[config.mk]
export PLATFORM = ihp-sg13g2
export DESIGN_NAME = hazard_stall_ctrl
export DESIGN_NICKNAME = d
export VERILOG_FILES = /design/src/rtl/hazard_stall_ctrl.sv
export SDC_FILE = /design/constraint.sdc
export NUM_CORES = 1
export LEC_CHECK = 0
export BUFFER_PORTS_ARGS = -buffer_cell sg13g2_buf_4
export CAP_MARGIN = 20
export CORE_MARGIN = 18
export CORE_UTILIZATION = 59
export DETAILED_ROUTE_END_ITERATION = 7
export PLACE_DENSITY = 0.93
export SLEW_MARGIN = 20
export SYNTH_ARGS = -nofsm -noshare
export SYNTH_HDL_FRONTEND = slang
export SYNTH_SLANG_ARGS = --single-unit
[constraint.sdc]
create_clock -name clk -period 3.1 [get_ports clk]
set_input_delay 0.31 -clock clk [delete_from_list [all_inputs] [get_ports clk]]
set_output_delay 0.31 -clock clk [all_outputs]
set_load 0.05 [all_outputs]
[src/rtl/hazard_stall_ctrl.sv]
// RAW interlock for the 5-stage pipeline (no forwarding): scoreboard of
// in-flight destinations, stall/flush control, statistics, stall watchdog.
//
// Ports:
//   clk, rst_n        clock, synchronous active-low reset
//   id_rs/id_rt       ID source registers, qualified by id_use_rs/id_use_rt
//   id_rw             ID destination register, qualified by id_regwrite
//   br_taken_mem      taken branch resolved in MEM
//   pc_en, ifid_en    PC and IF/ID load enables
//   ifid_flush        IF/ID loads a NOP
//   idex_flush        ID/EX loads a bubble
//   exmem_flush       EX/MEM loads a bubble
//   state             action of the previous cycle (0 RUN, 1 STALL, 2 FLUSH)
//   stall_cnt         saturating count of stall cycles
//   flush_cnt         saturating count of taken-branch flushes
//   err               sticky: stall ran longer than MAX_STALL cycles
module hazard_stall_ctrl #(
   parameter bit WB_BYPASS = 1'b1,
   parameter int MAX_STALL = 3,
   parameter int CNT_W     = 16
) (
   input  logic             clk,
   input  logic             rst_n,
   input  logic [4:0]       id_rs,
   input  logic [4:0]       id_rt,
   input  logic             id_use_rs,
   input  logic             id_use_rt,
   input  logic [4:0]       id_rw,
   input  logic             id_regwrite,
   input  logic             br_taken_mem,
   output logic             pc_en,
   output logic             ifid_en,
   output logic             ifid_flush,
   output logic             idex_flush,
   output logic             exmem_flush,
   output logic [1:0]       state,
   output logic [CNT_W-1:0] stall_cnt,
   output logic [CNT_W-1:0] flush_cnt,
   output logic             err
);

   typedef enum logic [1:0] {
      S_RUN   = 2'd0,
      S_STALL = 2'd1,
      S_FLUSH = 2'd2
   } state_t;

   localparam int RW = $clog2(MAX_STALL + 2);
   localparam logic [RW-1:0]    RUN_MAX = RW'(MAX_STALL);
   localparam logic [RW-1:0]    RUN_ONE = RW'(1);
   localparam logic [CNT_W-1:0] CNT_ONE = CNT_W'(1);

   logic          ex_v, mem_v, wb_v;
   logic [4:0]    ex_rd, mem_rd, wb_rd;
   state_t        st;
   state_t        act;
   logic [RW-1:0] run_cnt;
   logic          rs_hit, rt_hit, hazard;

   // Slots only ever hold valid=1 with rd!=0, but r0 is still
   // excluded explicitly on the source side.
   assign rs_hit = id_use_rs && (id_rs != 5'd0) &&
                   ((ex_v && ex_rd == id_rs) ||
                    (mem_v && mem_rd == id_rs) ||
                    (!WB_BYPASS && wb_v && wb_rd == id_rs));

   assign rt_hit = id_use_rt && (id_rt != 5'd0) &&
                   ((ex_v && ex_rd == id_rt) ||
                    (mem_v && mem_rd == id_rt) ||
                    (!WB_BYPASS && wb_v && wb_rd == id_rt));

   assign hazard = rs_hit || rt_hit;

   // A taken branch squashes the ID instruction, so its hazard is moot.
   always_comb begin
      act = S_RUN;
      if (br_taken_mem)
         act = S_FLUSH;
      else if (hazard)
         act = S_STALL;
   end

   always_comb begin
      pc_en       = 1'b1;
      ifid_en     = 1'b1;
      ifid_flush  = 1'b0;
      idex_flush  = 1'b0;
      exmem_flush = 1'b0;
      if (!rst_n) begin
         pc_en       = 1'b0;
         ifid_en     = 1'b0;
         ifid_flush  = 1'b1;
         idex_flush  = 1'b1;
         exmem_flush = 1'b1;
      end else begin
         unique case (act)
            S_FLUSH: begin
               ifid_flush  = 1'b1;
               idex_flush  = 1'b1;
               exmem_flush = 1'b1;
            end
            S_STALL: begin
               pc_en      = 1'b0;
               ifid_en    = 1'b0;
               idex_flush = 1'b1;
            end
            default: ;
         endcase
      end
   end

   always_ff @(posedge clk) begin
      if (!rst_n) begin
         ex_v      <= 1'b0;
         ex_rd     <= '0;
         mem_v     <= 1'b0;
         mem_rd    <= '0;
         wb_v      <= 1'b0;
         wb_rd     <= '0;
         st        <= S_RUN;
         stall_cnt <= '0;
         flush_cnt <= '0;
         err       <= 1'b0;
         run_cnt   <= '0;
      end else begin
         wb_v  <= mem_v;
         wb_rd <= mem_rd;
         unique case (act)
            S_FLUSH: begin
               mem_v   <= 1'b0;
               mem_rd  <= '0;
               ex_v    <= 1'b0;
               ex_rd   <= '0;
               st      <= S_FLUSH;
               run_cnt <= '0;
               if (flush_cnt != '1)
                  flush_cnt <= flush_cnt + CNT_ONE;
            end
            S_STALL: begin
               mem_v  <= ex_v;
               mem_rd <= ex_rd;
               ex_v   <= 1'b0;
               ex_rd  <= '0;
               st     <= S_STALL;
               if (stall_cnt != '1)
                  stall_cnt <= stall_cnt + CNT_ONE;
               // Counter parks at MAX_STALL; any further stall is a fault.
               if (run_cnt == RUN_MAX)
                  err <= 1'b1;
               else
                  run_cnt <= run_cnt + RUN_ONE;
            end
            default: begin
               mem_v   <= ex_v;
               mem_rd  <= ex_rd;
               ex_v    <= id_regwrite && (id_rw != 5'd0);
               ex_rd   <= id_rw;
               st      <= S_RUN;
               run_cnt <= '0;
            end
         endcase
      end
   end

   assign state = st;

endmodule

[ihp-sg13g2_excerpts/config.mk]
# Some lines of ihp-sg13g2/config.mk
# The design's config.mk overrides what is set with ?=.
export DONT_USE_CELLS += \
sg13g2_lgcp_1 \
sg13g2_sighold \
sg13g2_slgcp_1 \
sg13g2_dfrbp_2
export IO_PLACER_V ?= Metal2
export IO_PLACER_H ?= Metal3
export CORE_MARGIN ?= 17.5
export PLACE_DENSITY ?= 0.65
export MIN_ROUTING_LAYER    ?= Metal2
export MAX_ROUTING_LAYER    ?= Metal5
[ihp-sg13g2_excerpts/tech.lef]
# Some lines of ihp-sg13g2/lef/sg13g2_tech.lef
LAYER Metal2
  TYPE ROUTING ;
  DIRECTION VERTICAL ;
  PITCH 0.48 ;
  WIDTH 0.20 ;
END Metal2
LAYER Metal3
  TYPE ROUTING ;
  DIRECTION HORIZONTAL ;
  PITCH 0.42 ;
  WIDTH 0.20 ;
END Metal3
LAYER Metal4
  TYPE ROUTING ;
  DIRECTION VERTICAL ;
  PITCH 0.48 ;
  WIDTH 0.20 ;
END Metal4
LAYER Metal5
  TYPE ROUTING ;
  DIRECTION HORIZONTAL ;
  PITCH 0.42 ;
  WIDTH 0.20 ;
END Metal5
# Some lines of ihp-sg13g2/lef/sg13g2_stdcell.lef
SITE CoreSite
  CLASS CORE ;
  SIZE 0.48 BY 3.78 ;
END CoreSite
[ihp-sg13g2_excerpts/setRC.tcl]
# Some lines of ihp-sg13g2/setRC.tcl
# kohm/um and pF/um, for estimates until the routed wires are extracted.
set_layer_rc -layer Metal2 -resistance 2.53519E-03 -capacitance 1.69121E-04
set_layer_rc -layer Metal3 -resistance 1.54329E-03 -capacitance 1.82832E-04
set_layer_rc -layer Metal4 -resistance 6.31424E-04 -capacitance 1.66454E-04
set_layer_rc -layer Metal5 -resistance 6.84051E-04 -capacitance 8.57431E-05
set_wire_rc -signal -resistance 2.07259E-03 -capacitance 1.73072E-04
set_wire_rc -clock -resistance 2.48603E-03 -capacitance 1.44812E-04
[ihp-sg13g2_excerpts/cells.lib]
/* Excerpt of the cell library that the flow read, with its values unchanged. It holds, for a
   selection of cell families, the type with the most instances after synthesis. Some cells of the
   worst setup path after synthesis are included. Delay tables are given for some arcs of that path.
   Other cells, attributes and tables are omitted. */
/* ihp-sg13g2/lib/sg13g2_stdcell_typ_1p20V_25C.lib */
library (sg13g2_stdcell_typ_1p20V_25C) {
  delay_model : table_lookup;
  capacitive_load_unit (1,pf);
  leakage_power_unit : "1pW";
  time_unit : "1ns";
  voltage_unit : "1V";
  nom_temperature : 25;
  nom_voltage : 1.2;
  operating_conditions (sg13g2_stdcell_typ_1p20V_25C) {
    process : 1;
    temperature : 25;
    voltage : 1.2;
  }
  lu_table_template (TIMING_DELAY_7x7ds1) {
    variable_1 : input_net_transition;
    variable_2 : total_output_net_capacitance;
  }
  cell (sg13g2_a21oi_1) {
    area : 9.072;
    pin (Y) {
      direction : "output";
      function : "!((A1*A2)+B1)";
      timing () {
        related_pin : "A2";
        timing_sense : negative_unate;
        timing_type : combinational;
        cell_rise (TIMING_DELAY_7x7ds1) {
          index_1 ("0.0186, 0.0966, 0.174, 0.3294, 0.6408, 1.263, 2.5074");
          index_2 ("0.001, 0.0234, 0.039, 0.0648, 0.108, 0.18, 0.3");
          values ( \
            "0.0549455, 0.186451, 0.276798, 0.42621, 0.675843, 1.09195, 1.7847", \
            "0.0831245, 0.219637, 0.310125, 0.459486, 0.709508, 1.12567, 1.81979", \
            "0.100136, 0.247476, 0.338835, 0.488364, 0.738427, 1.15533, 1.84734", \
            "0.12236, 0.296557, 0.393826, 0.546295, 0.796906, 1.21322, 1.90683", \
            "0.149599, 0.375366, 0.487611, 0.654506, 0.914106, 1.33362, 2.02739", \
            "0.180584, 0.486707, 0.627909, 0.826543, 1.11728, 1.56075, 2.26428", \
            "0.221985, 0.635455, 0.826465, 1.08257, 1.43728, 1.94731, 2.70578" \
          );
        }
      }
    }
    pin (A1) {
      direction : "input";
      capacitance : 0.00301392;
    }
    pin (A2) {
      direction : "input";
      capacitance : 0.00304949;
    }
    pin (B1) {
      direction : "input";
      capacitance : 0.00287829;
    }
  }
  cell (sg13g2_and2_1) {
    area : 9.072;
    cell_leakage_power : 137.61;
    pin (X) {
      direction : "output";
      function : "(A*B)";
    }
    pin (A) {
      direction : "input";
      capacitance : 0.00254256;
    }
    pin (B) {
      direction : "input";
      capacitance : 0.00253612;
    }
  }
  cell (sg13g2_buf_1) {
    area : 7.2576;
    pin (X) {
      direction : "output";
      function : "A";
      timing () {
        related_pin : "A";
        timing_sense : positive_unate;
        timing_type : combinational;
        cell_rise (TIMING_DELAY_7x7ds1) {
          index_1 ("0.0186, 0.0966, 0.174, 0.3294, 0.6408, 1.263, 2.5074");
          index_2 ("0.001, 0.0234, 0.039, 0.0648, 0.108, 0.18, 0.3");
          values ( \
            "0.0497009, 0.115315, 0.158891, 0.230819, 0.350969, 0.551218, 0.884669", \
            "0.0829743, 0.149228, 0.192875, 0.26469, 0.385024, 0.585176, 0.91895", \
            "0.103788, 0.170779, 0.214343, 0.286279, 0.406452, 0.606907, 0.940268", \
            "0.132908, 0.202704, 0.246186, 0.317797, 0.437829, 0.63809, 0.971759", \
            "0.172056, 0.249008, 0.292117, 0.363637, 0.483223, 0.683356, 1.01661", \
            "0.224761, 0.315172, 0.358203, 0.429152, 0.5489, 0.747993, 1.08054", \
            "0.295565, 0.406667, 0.45348, 0.525325, 0.64542, 0.845755, 1.1786" \
          );
        }
      }
    }
    pin (A) {
      direction : "input";
      capacitance : 0.00226339;
    }
  }
  cell (sg13g2_dfrbpq_1) {
    area : 48.9888;
    cell_leakage_power : 510.516;
    pin (Q) {
      direction : "output";
      function : "IQ";
    }
    pin (CLK) {
      direction : "input";
      capacitance : 0.00276968;
    }
    pin (D) {
      direction : "input";
      capacitance : 0.00141962;
    }
    pin (RESET_B) {
      direction : "input";
      capacitance : 0.00508666;
    }
    ff (IQ,IQN) {
      clear : "RESET_B'";
      clocked_on : "CLK";
      next_state : "D";
    }
  }
  cell (sg13g2_nand2_1) {
    area : 7.2576;
    cell_leakage_power : 81.2456;
    pin (Y) {
      direction : "output";
      function : "!(A*B)";
    }
    pin (A) {
      direction : "input";
      capacitance : 0.00288593;
    }
    pin (B) {
      direction : "input";
      capacitance : 0.00297812;
    }
  }
  cell (sg13g2_nor2_1) {
    area : 7.2576;
    cell_leakage_power : 82.9235;
    pin (Y) {
      direction : "output";
      function : "!(A+B)";
    }
    pin (A) {
      direction : "input";
      capacitance : 0.00304068;
    }
    pin (B) {
      direction : "input";
      capacitance : 0.00291906;
    }
  }
  cell (sg13g2_or2_1) {
    area : 9.072;
    pin (X) {
      direction : "output";
      function : "(A+B)";
      timing () {
        related_pin : "A";
        timing_sense : positive_unate;
        timing_type : combinational;
        cell_fall (TIMING_DELAY_7x7ds1) {
          index_1 ("0.0186, 0.0966, 0.174, 0.3294, 0.6408, 1.263, 2.5074");
          index_2 ("0.001, 0.0234, 0.039, 0.0648, 0.108, 0.18, 0.3");
          values ( \
            "0.0927283, 0.157376, 0.193404, 0.251186, 0.347438, 0.507274, 0.773598", \
            "0.122088, 0.187558, 0.223618, 0.281505, 0.377676, 0.537585, 0.803749", \
            "0.142595, 0.209748, 0.246085, 0.304107, 0.400403, 0.56034, 0.826462", \
            "0.172335, 0.242905, 0.279786, 0.338107, 0.434607, 0.594686, 0.861024", \
            "0.213307, 0.291009, 0.328787, 0.387454, 0.484162, 0.64445, 0.910705", \
            "0.26711, 0.357022, 0.396859, 0.456482, 0.553222, 0.713341, 0.979829", \
            "0.336375, 0.446058, 0.490839, 0.553883, 0.653295, 0.813734, 1.08136" \
          );
        }
      }
    }
    pin (A) {
      direction : "input";
      capacitance : 0.00246875;
    }
    pin (B) {
      direction : "input";
      capacitance : 0.00229712;
    }
  }
  cell (sg13g2_xor2_1) {
    area : 14.5152;
    cell_leakage_power : 184.817;
    pin (X) {
      direction : "output";
      function : "(A^B)";
    }
    pin (A) {
      direction : "input";
      capacitance : 0.00574527;
    }
    pin (B) {
      direction : "input";
      capacitance : 0.00513561;
    }
  }
}
=== Word-level counts from Yosys, hierarchy flattened ===
Index checks and enable logic that the tools add are counted.
W data, S select, Z words.

* Flip-flop bits (word level): 50
* Bits of input ports: 21
* Logic and storage cells: 53

* $add $sub $neg: 3
* Equal/unequal tests: 9
* Mux-type cells: 9
* Bitwise logic cells: 1
* Reduce and logical (&&, ||, !) cells: 22

{| class="wikitable"
|+ Operator list
! operator !! count
|-
| $add A16 B1 Y16 const B || 2
|-
| $ne A16 B16 Y1 const B || 2
|-
| $eq A5 B5 Y1 || 4
|-
| $reduce_bool A5 Y1 || 3
|-
| $logic_and A1 B1 Y1 || 9
|-
| $reduce_and A2 Y1 || 4
|-
| $mux W1 || 7
|-
| $pmux W2 S2 || 1
|-
| $reduce_or A2 Y1 || 2
|-
| $add A3 B1 Y3 const B || 1
|-
| $eq A3 B2 Y1 const B || 1
|-
| $logic_or A1 B1 Y1 || 3
|-
| $reduce_or A3 Y1 || 1
|-
| $eq A2 B1 Y1 const B || 1
|-
| $eq A2 B2 Y1 const B || 1
|-
| $mux W2 || 1
|-
| $not A1 Y1 || 1
|}

=== Longest topological paths before layout ===
* Word-level depth: 11
* Mapped depth: 9

=== Worst setup path after synthesis ===
No wires, ideal clock.

* Path kind: input to output
* Start: in id_rs[3]
* End: out pc_en
* Data arrival time: 1.527 ns
* Required time: 2.790 ns
* Path slack: 1.263 ns
* Stages on the path: 7
* Cells stage by stage: or4_1 -> o21ai_1 -> nor2_1 -> or2_1 -> buf_2 -> a21oi_1 -> buf_1

* Cells in the longest elaborated chain, start to end: 10

{| class="wikitable"
|+ Ends and longest elaborated chain
! element !! line !! source
|-
| start: declaration || 24 || <nowiki>input logic [4:0] id_rs,</nowiki>
|-
| $eq A5 B5 Y1 (on tied branches) || 63, 64 ||
|-
| $logic_and A1 B1 Y1 (on tied branches) || 63, 64 ||
|-
| $logic_or A1 B1 Y1 || 63 || <nowiki>((ex_v && ex_rd == id_rs) ||</nowiki>
|-
| $logic_and A1 B1 Y1 * || 62 || <nowiki>assign rs_hit = id_use_rs && (id_rs != 5'd0) &&</nowiki>
|-
| $logic_or A1 B1 Y1 * || 72 || <nowiki>assign hazard = rs_hit || rt_hit;</nowiki>
|-
| $mux W1 * || 79 || <nowiki>else if (hazard)</nowiki>
|-
| $mux W2 * || 77 || <nowiki>if (br_taken_mem)</nowiki>
|-
| $eq A2 B1 Y1 * || -- ||
|-
| $mux W1 * (2 in a row) || -- ||
|-
| end: declaration || 31 || <nowiki>output logic pc_en,</nowiki>
|}

Mark *: on every way between the ends. The rest lies on a longest branch, timed or not.

=== Worst setup path after layout ===
* Start: reg mem_rd[4]
* End: out idex_flush

* Cells in the longest elaborated chain, start to end: 11

{| class="wikitable"
|+ Ends and longest elaborated chain
! element !! line !! source
|-
| start: declaration || 54 || <nowiki>logic [4:0] ex_rd, mem_rd, wb_rd;</nowiki>
|-
| start signal: assignment || 141 || <nowiki>mem_rd <= ex_rd;</nowiki>
|-
| start signal: assignment || 155 || <nowiki>mem_rd <= ex_rd;</nowiki>
|-
| $eq A5 B5 Y1 (on tied branches) || 64, 69 ||
|-
| $logic_and A1 B1 Y1 (on tied branches) || 64, 69 ||
|-
| $logic_or A1 B1 Y1 (on tied branches) || 63, 68 ||
|-
| $logic_and A1 B1 Y1 (on tied branches) || 62, 67 ||
|-
| $logic_or A1 B1 Y1 * || 72 ||
|-
| $mux W1 * || 79 ||
|-
| $mux W2 * || 77 ||
|-
| $eq A2 B1 Y1 or $eq A2 B2 Y1 (tied branches) || 96 || <nowiki>unique case (act)</nowiki>
|-
| $reduce_or A2 Y1 (no line) * || -- ||
|-
| $mux W1 * || 96 ||
|-
| $mux W1 * || 89 || <nowiki>if (!rst_n) begin</nowiki>
|-
| end: declaration || 34 || <nowiki>output logic idex_flush,</nowiki>
|}

Marked as above.

=== Use of the excerpt's cells after synthesis ===
{| class="wikitable"
|+ Cells by type
! library cell !! count !! area of all instances (um2)
|-
| dfrbpq_1 || 50 || 2,449.4
|-
| nor2_1 || 39 || 283.0
|-
| and2_1 || 28 || 254.0
|-
| xor2_1 || 23 || 333.8
|-
| nand2_1 || 12 || 87.1
|-
| a21oi_1 || 9 || 81.6
|-
| buf_1 || 7 || 50.8
|-
| or2_1 || 3 || 27.2
|-
| other types (21) || 97 || 1,157.5
|-
| total || 268 || 4,724.6
|}

=== Slew, load and delay along the worst setup path after synthesis ===
No wires, ideal clock.

* Path kind: input to output
* Arrival at the input port: 0.3100 ns

{| class="wikitable"
|+ Arcs
! library cell !! timing arc !! edge in and out !! input transition (ns) !! fanout !! load (pF) !! cell delay (ns) !! output arrival (ns)
|-
| or4_1 || A->X || fall->fall || 0.0000 || 1 || 0.0032 || 0.1884 || 0.4984
|-
| o21ai_1 || A2->Y || fall->rise || 0.0426 || 2 || 0.0055 || 0.0999 || 0.5984
|-
| nor2_1 || A->Y || rise->fall || 0.0938 || 2 || 0.0083 || 0.0738 || 0.6721
|-
| or2_1 || A->X || fall->fall || 0.0502 || 1 || 0.0026 || 0.1092 || 0.7813
|-
| buf_2 || A->X || fall->fall || 0.0273 || 6 || 0.0177 || 0.0876 || 0.8689
|-
| a21oi_1 || A2->Y || fall->rise || 0.0402 || 2 || 0.0523 || 0.3630 || 1.2319
|-
| buf_1 || A->X || rise->rise || 0.4517 || 1 || 0.0500 || 0.2948 || 1.5267
|}

* Data arrival time: 1.5267 ns
* Required time: 2.7900 ns
* Path slack: 1.2633 ns

==> run metrics <==
Tap Cells=0; maximum vdd drop=~2.8 mV; synth top area cells=dfrbpq_1, xor2_1, nor2_1; htree depth=3; fillcell total=between 300 and 400; number of buffers and inverters on the critical path=2; cell family with most CP delay=simple AND/OR/NAND/NOR gates; critical path startpoint=mem_rd[4]; first-pass GRT wire length=around 14 mm; DRT antenna net count=0; Reg2Reg Launch Point=stall_cnt[1]; Syn-to-layout area delta=29.22%; commonest non-fill, non-tap cell in the layout=buf_4; crit path max fanout=6; TritonCTS Buffers=9; crit share post-route=57.76%; Gate power share=under 10%; hpwl dp=about 7.3 mm; required time worst endpoint=about 2800 ps; vias in the first global route=approximately 2200; Via density=5.394; Sw Ratio=between 10% and 20%; Setup TNS=0 ps; final hold violation count=0; sequential share of power=around 73%; Clock Tree Buf Depth=2; later-pin clock latency in the skew report=~230 ps; synth warn=1; core area=7720 um^2; CP Cell Sequence=xor2_1 -> nor4_1 -> a22oi_1 -> nor2_1 -> or2_1 -> nor2_1 -> inv_1 -> buf_4; CP Launch Type=flip-flop; Pleak=140.9 nW; routed len/inst=around 23 um; Seq cells post-synth=50; area of the multi-input gates=between 2000 and 2500 um^2; global-route usage over all layers=under 10%; largest net degree at the start of global routing=9; port bufs=60; Sequential Area=between 2000 and 2500 um^2; row cnt=23; synth unique cells=29; Initial Utilization=between 60% and 70%; Synth Instances=~270; share of cells above drive strength 1=between 10% and 20%; CTS hold repair buffers=0; Critical Path AT=~1500 ps; Finished Core Util=between 70 and 80%; Pre-antenna DRT Iters=4; Slew headroom=88.47%; Reg2Reg Depth=7; Clock Skews=3.916 ps; CTS tree=built; achievable frequency=between 500 and 600 MHz; reg2reg setup slack=approximately 1600 ps; most frequent cells in the layout=buf_4, dfrbpq_1, tiehi, nor2_1, and2_1; Post-Syn Area=between 4000 and 5000 um^2; Hold Path Class=in -> reg; Die Y-Extent=125.5 um; Yosys top cell area share=just over 50%; crit-path most repeated cell=nor2_1; post-route setup slack=~1300 ps; Crit. End Element=output pin; final cell count without fillers=between 300 and 400; sw power=roughly 190 uW; DIE AREA=around 16000 um^2; Slew @ Worst Pin=a little under 300 ps; Max stage delay on crit path=between 200 and 250 ps; PwrDens=approximately 200 nW/um^2; crit path capture=idex_flush; Ports=61; Clock power frac=between 20% and 30%; Final nets=between 400 and 500; post-CTS resize count=0; Seq/Total Area, Yosys=between 50% and 60%; number of remaining DRC errors=0; total length of routed wires=approximately 9 mm; max_cap viols=0; Crit path depth=8; dominant synthesized flop cell=dfrbpq_1; pre-CTS setup slack=roughly 1400 ps; Pint=1.023 mW; GPL Wtd Cong=slightly below 0.5; total placed cells including tap cells=376; width of the die=~130 um; critical path class=reg -> out; highest-delay cell along the critical path=dfrbpq_1; fin crit period=1791 ps; Congestion Overflow GR=0; Vias=around 2100; status=complete, no violations; Reg clk slew, reported paths=roughly 50 ps; Post-CTS Setup Inserts=0; Pins Over Slew Limit=0; RSZ-0062 raised after global routing=false; max-fanout violation count=0; initial antenna violation count=0; Initial DRC Count=between 90 and 100; n_diodes=0; area leader, netlist=dfrbpq_1; Final setup viols=0; Num Clock Sinks=50; RR Endpoint=stall_cnt[2]; syn avg cell area=roughly 18 um^2; clock root buffer=buf_4
## layout make-up
| type | instances | share of cell area, % |
|---|---|---|
| Clock buffer | 9 | 2.140 |
| Clock inverter | 6 | 0.5349 |
| Inverter | 11 | 0.9807 |
| Multi-Input combinational cell | 198 | 35.19 |
| Sequential cell | 50 | 40.12 |
| Tie cell | 50 | 5.944 |
| Timing Repair Buffer | 67 | 15.10 |
## stage by stage
stage          cell area [um^2]  hold slack, ps  power [mW]
2_1_floorplan              5080           262.8      0.9374
3_3_place_gp               5942           282.9      0.9691
3_5_place_dp               5942           285.8      0.9708
4_1_cts                    6105           209.3       1.218
5_1_grt                    6105           186.0       1.253
6_report                   6105           228.6       1.212
## how the worst min path moves through the flow
stage	startpoint	endpoint	slack, ps	cells past startpoint
global placement	ex_v	mem_v	280	1
global route	id_rw[4]	ex_rd[4]	190	2
CTS	id_rw[4]	ex_rd[4]	210	2
floorplan	ex_v	mem_v	260	1
finish	id_rw[4]	ex_rd[4]	230	2
detailed placement	ex_v	mem_v	290	1
## metal layers
| metal | routed length, um | global-route usage (%) |
|---|---|---|
| Metal5 | 23 | 0 |
| Metal3 | 3247 | 10.32 |
| Metal4 | 515 | 0.3596 |
| Metal2 | 5214 | 24.00 |
## flip-flops by register name, summed over array words and instances, names as in the netlist
name / cells
flush_cnt: 16
mem_v: 1
ex_rd: 5
mem_rd: 5
run_cnt: 3
err: 1
ex_v: 1
state: 2
stall_cnt: 16
## kinds of logic after synthesis
family	synth area share, %
AND/OR/NAND/NOR	26.81
flip-flops	51.84
other	0.1536
multiplexers	3.840
AO/OA/AOI/OAI	3.762
buffers and inverters	2.535
XOR/XNOR	11.06
## cell usage after synthesis, types with 3 or more instances
library cell / count
nand4_1: 6
nand3_1: 11
xnor2_1: 13
nor4_1: 7
a21oi_1: 9
and2_1: 28
nor2_1: 39
or4_1: 8
xor2_1: 23
o21ai_1: 5
nand2_1: 12
inv_1: 11
nor3_1: 5
nor4_2: 4
or2_1: 3
buf_1: 7
and3_1: 3
dfrbpq_1: 50
mux2_1: 10
## power groups by stage
| stage | logic (mW) | clock network (mW) | registers, mW |
|---|---|---|---|
| after global routing | 0.0834 | 0.287 | 0.882 |
| after floorplan | 0.0381 | 0 | 0.899 |
| after detailed placement | 0.0752 | 0 | 0.896 |
| after global placement | 0.0739 | 0 | 0.895 |
| after CTS | 0.0754 | 0.260 | 0.883 |
| final | 0.0766 | 0.252 | 0.883 |
(Power assumes the default switching activity.)
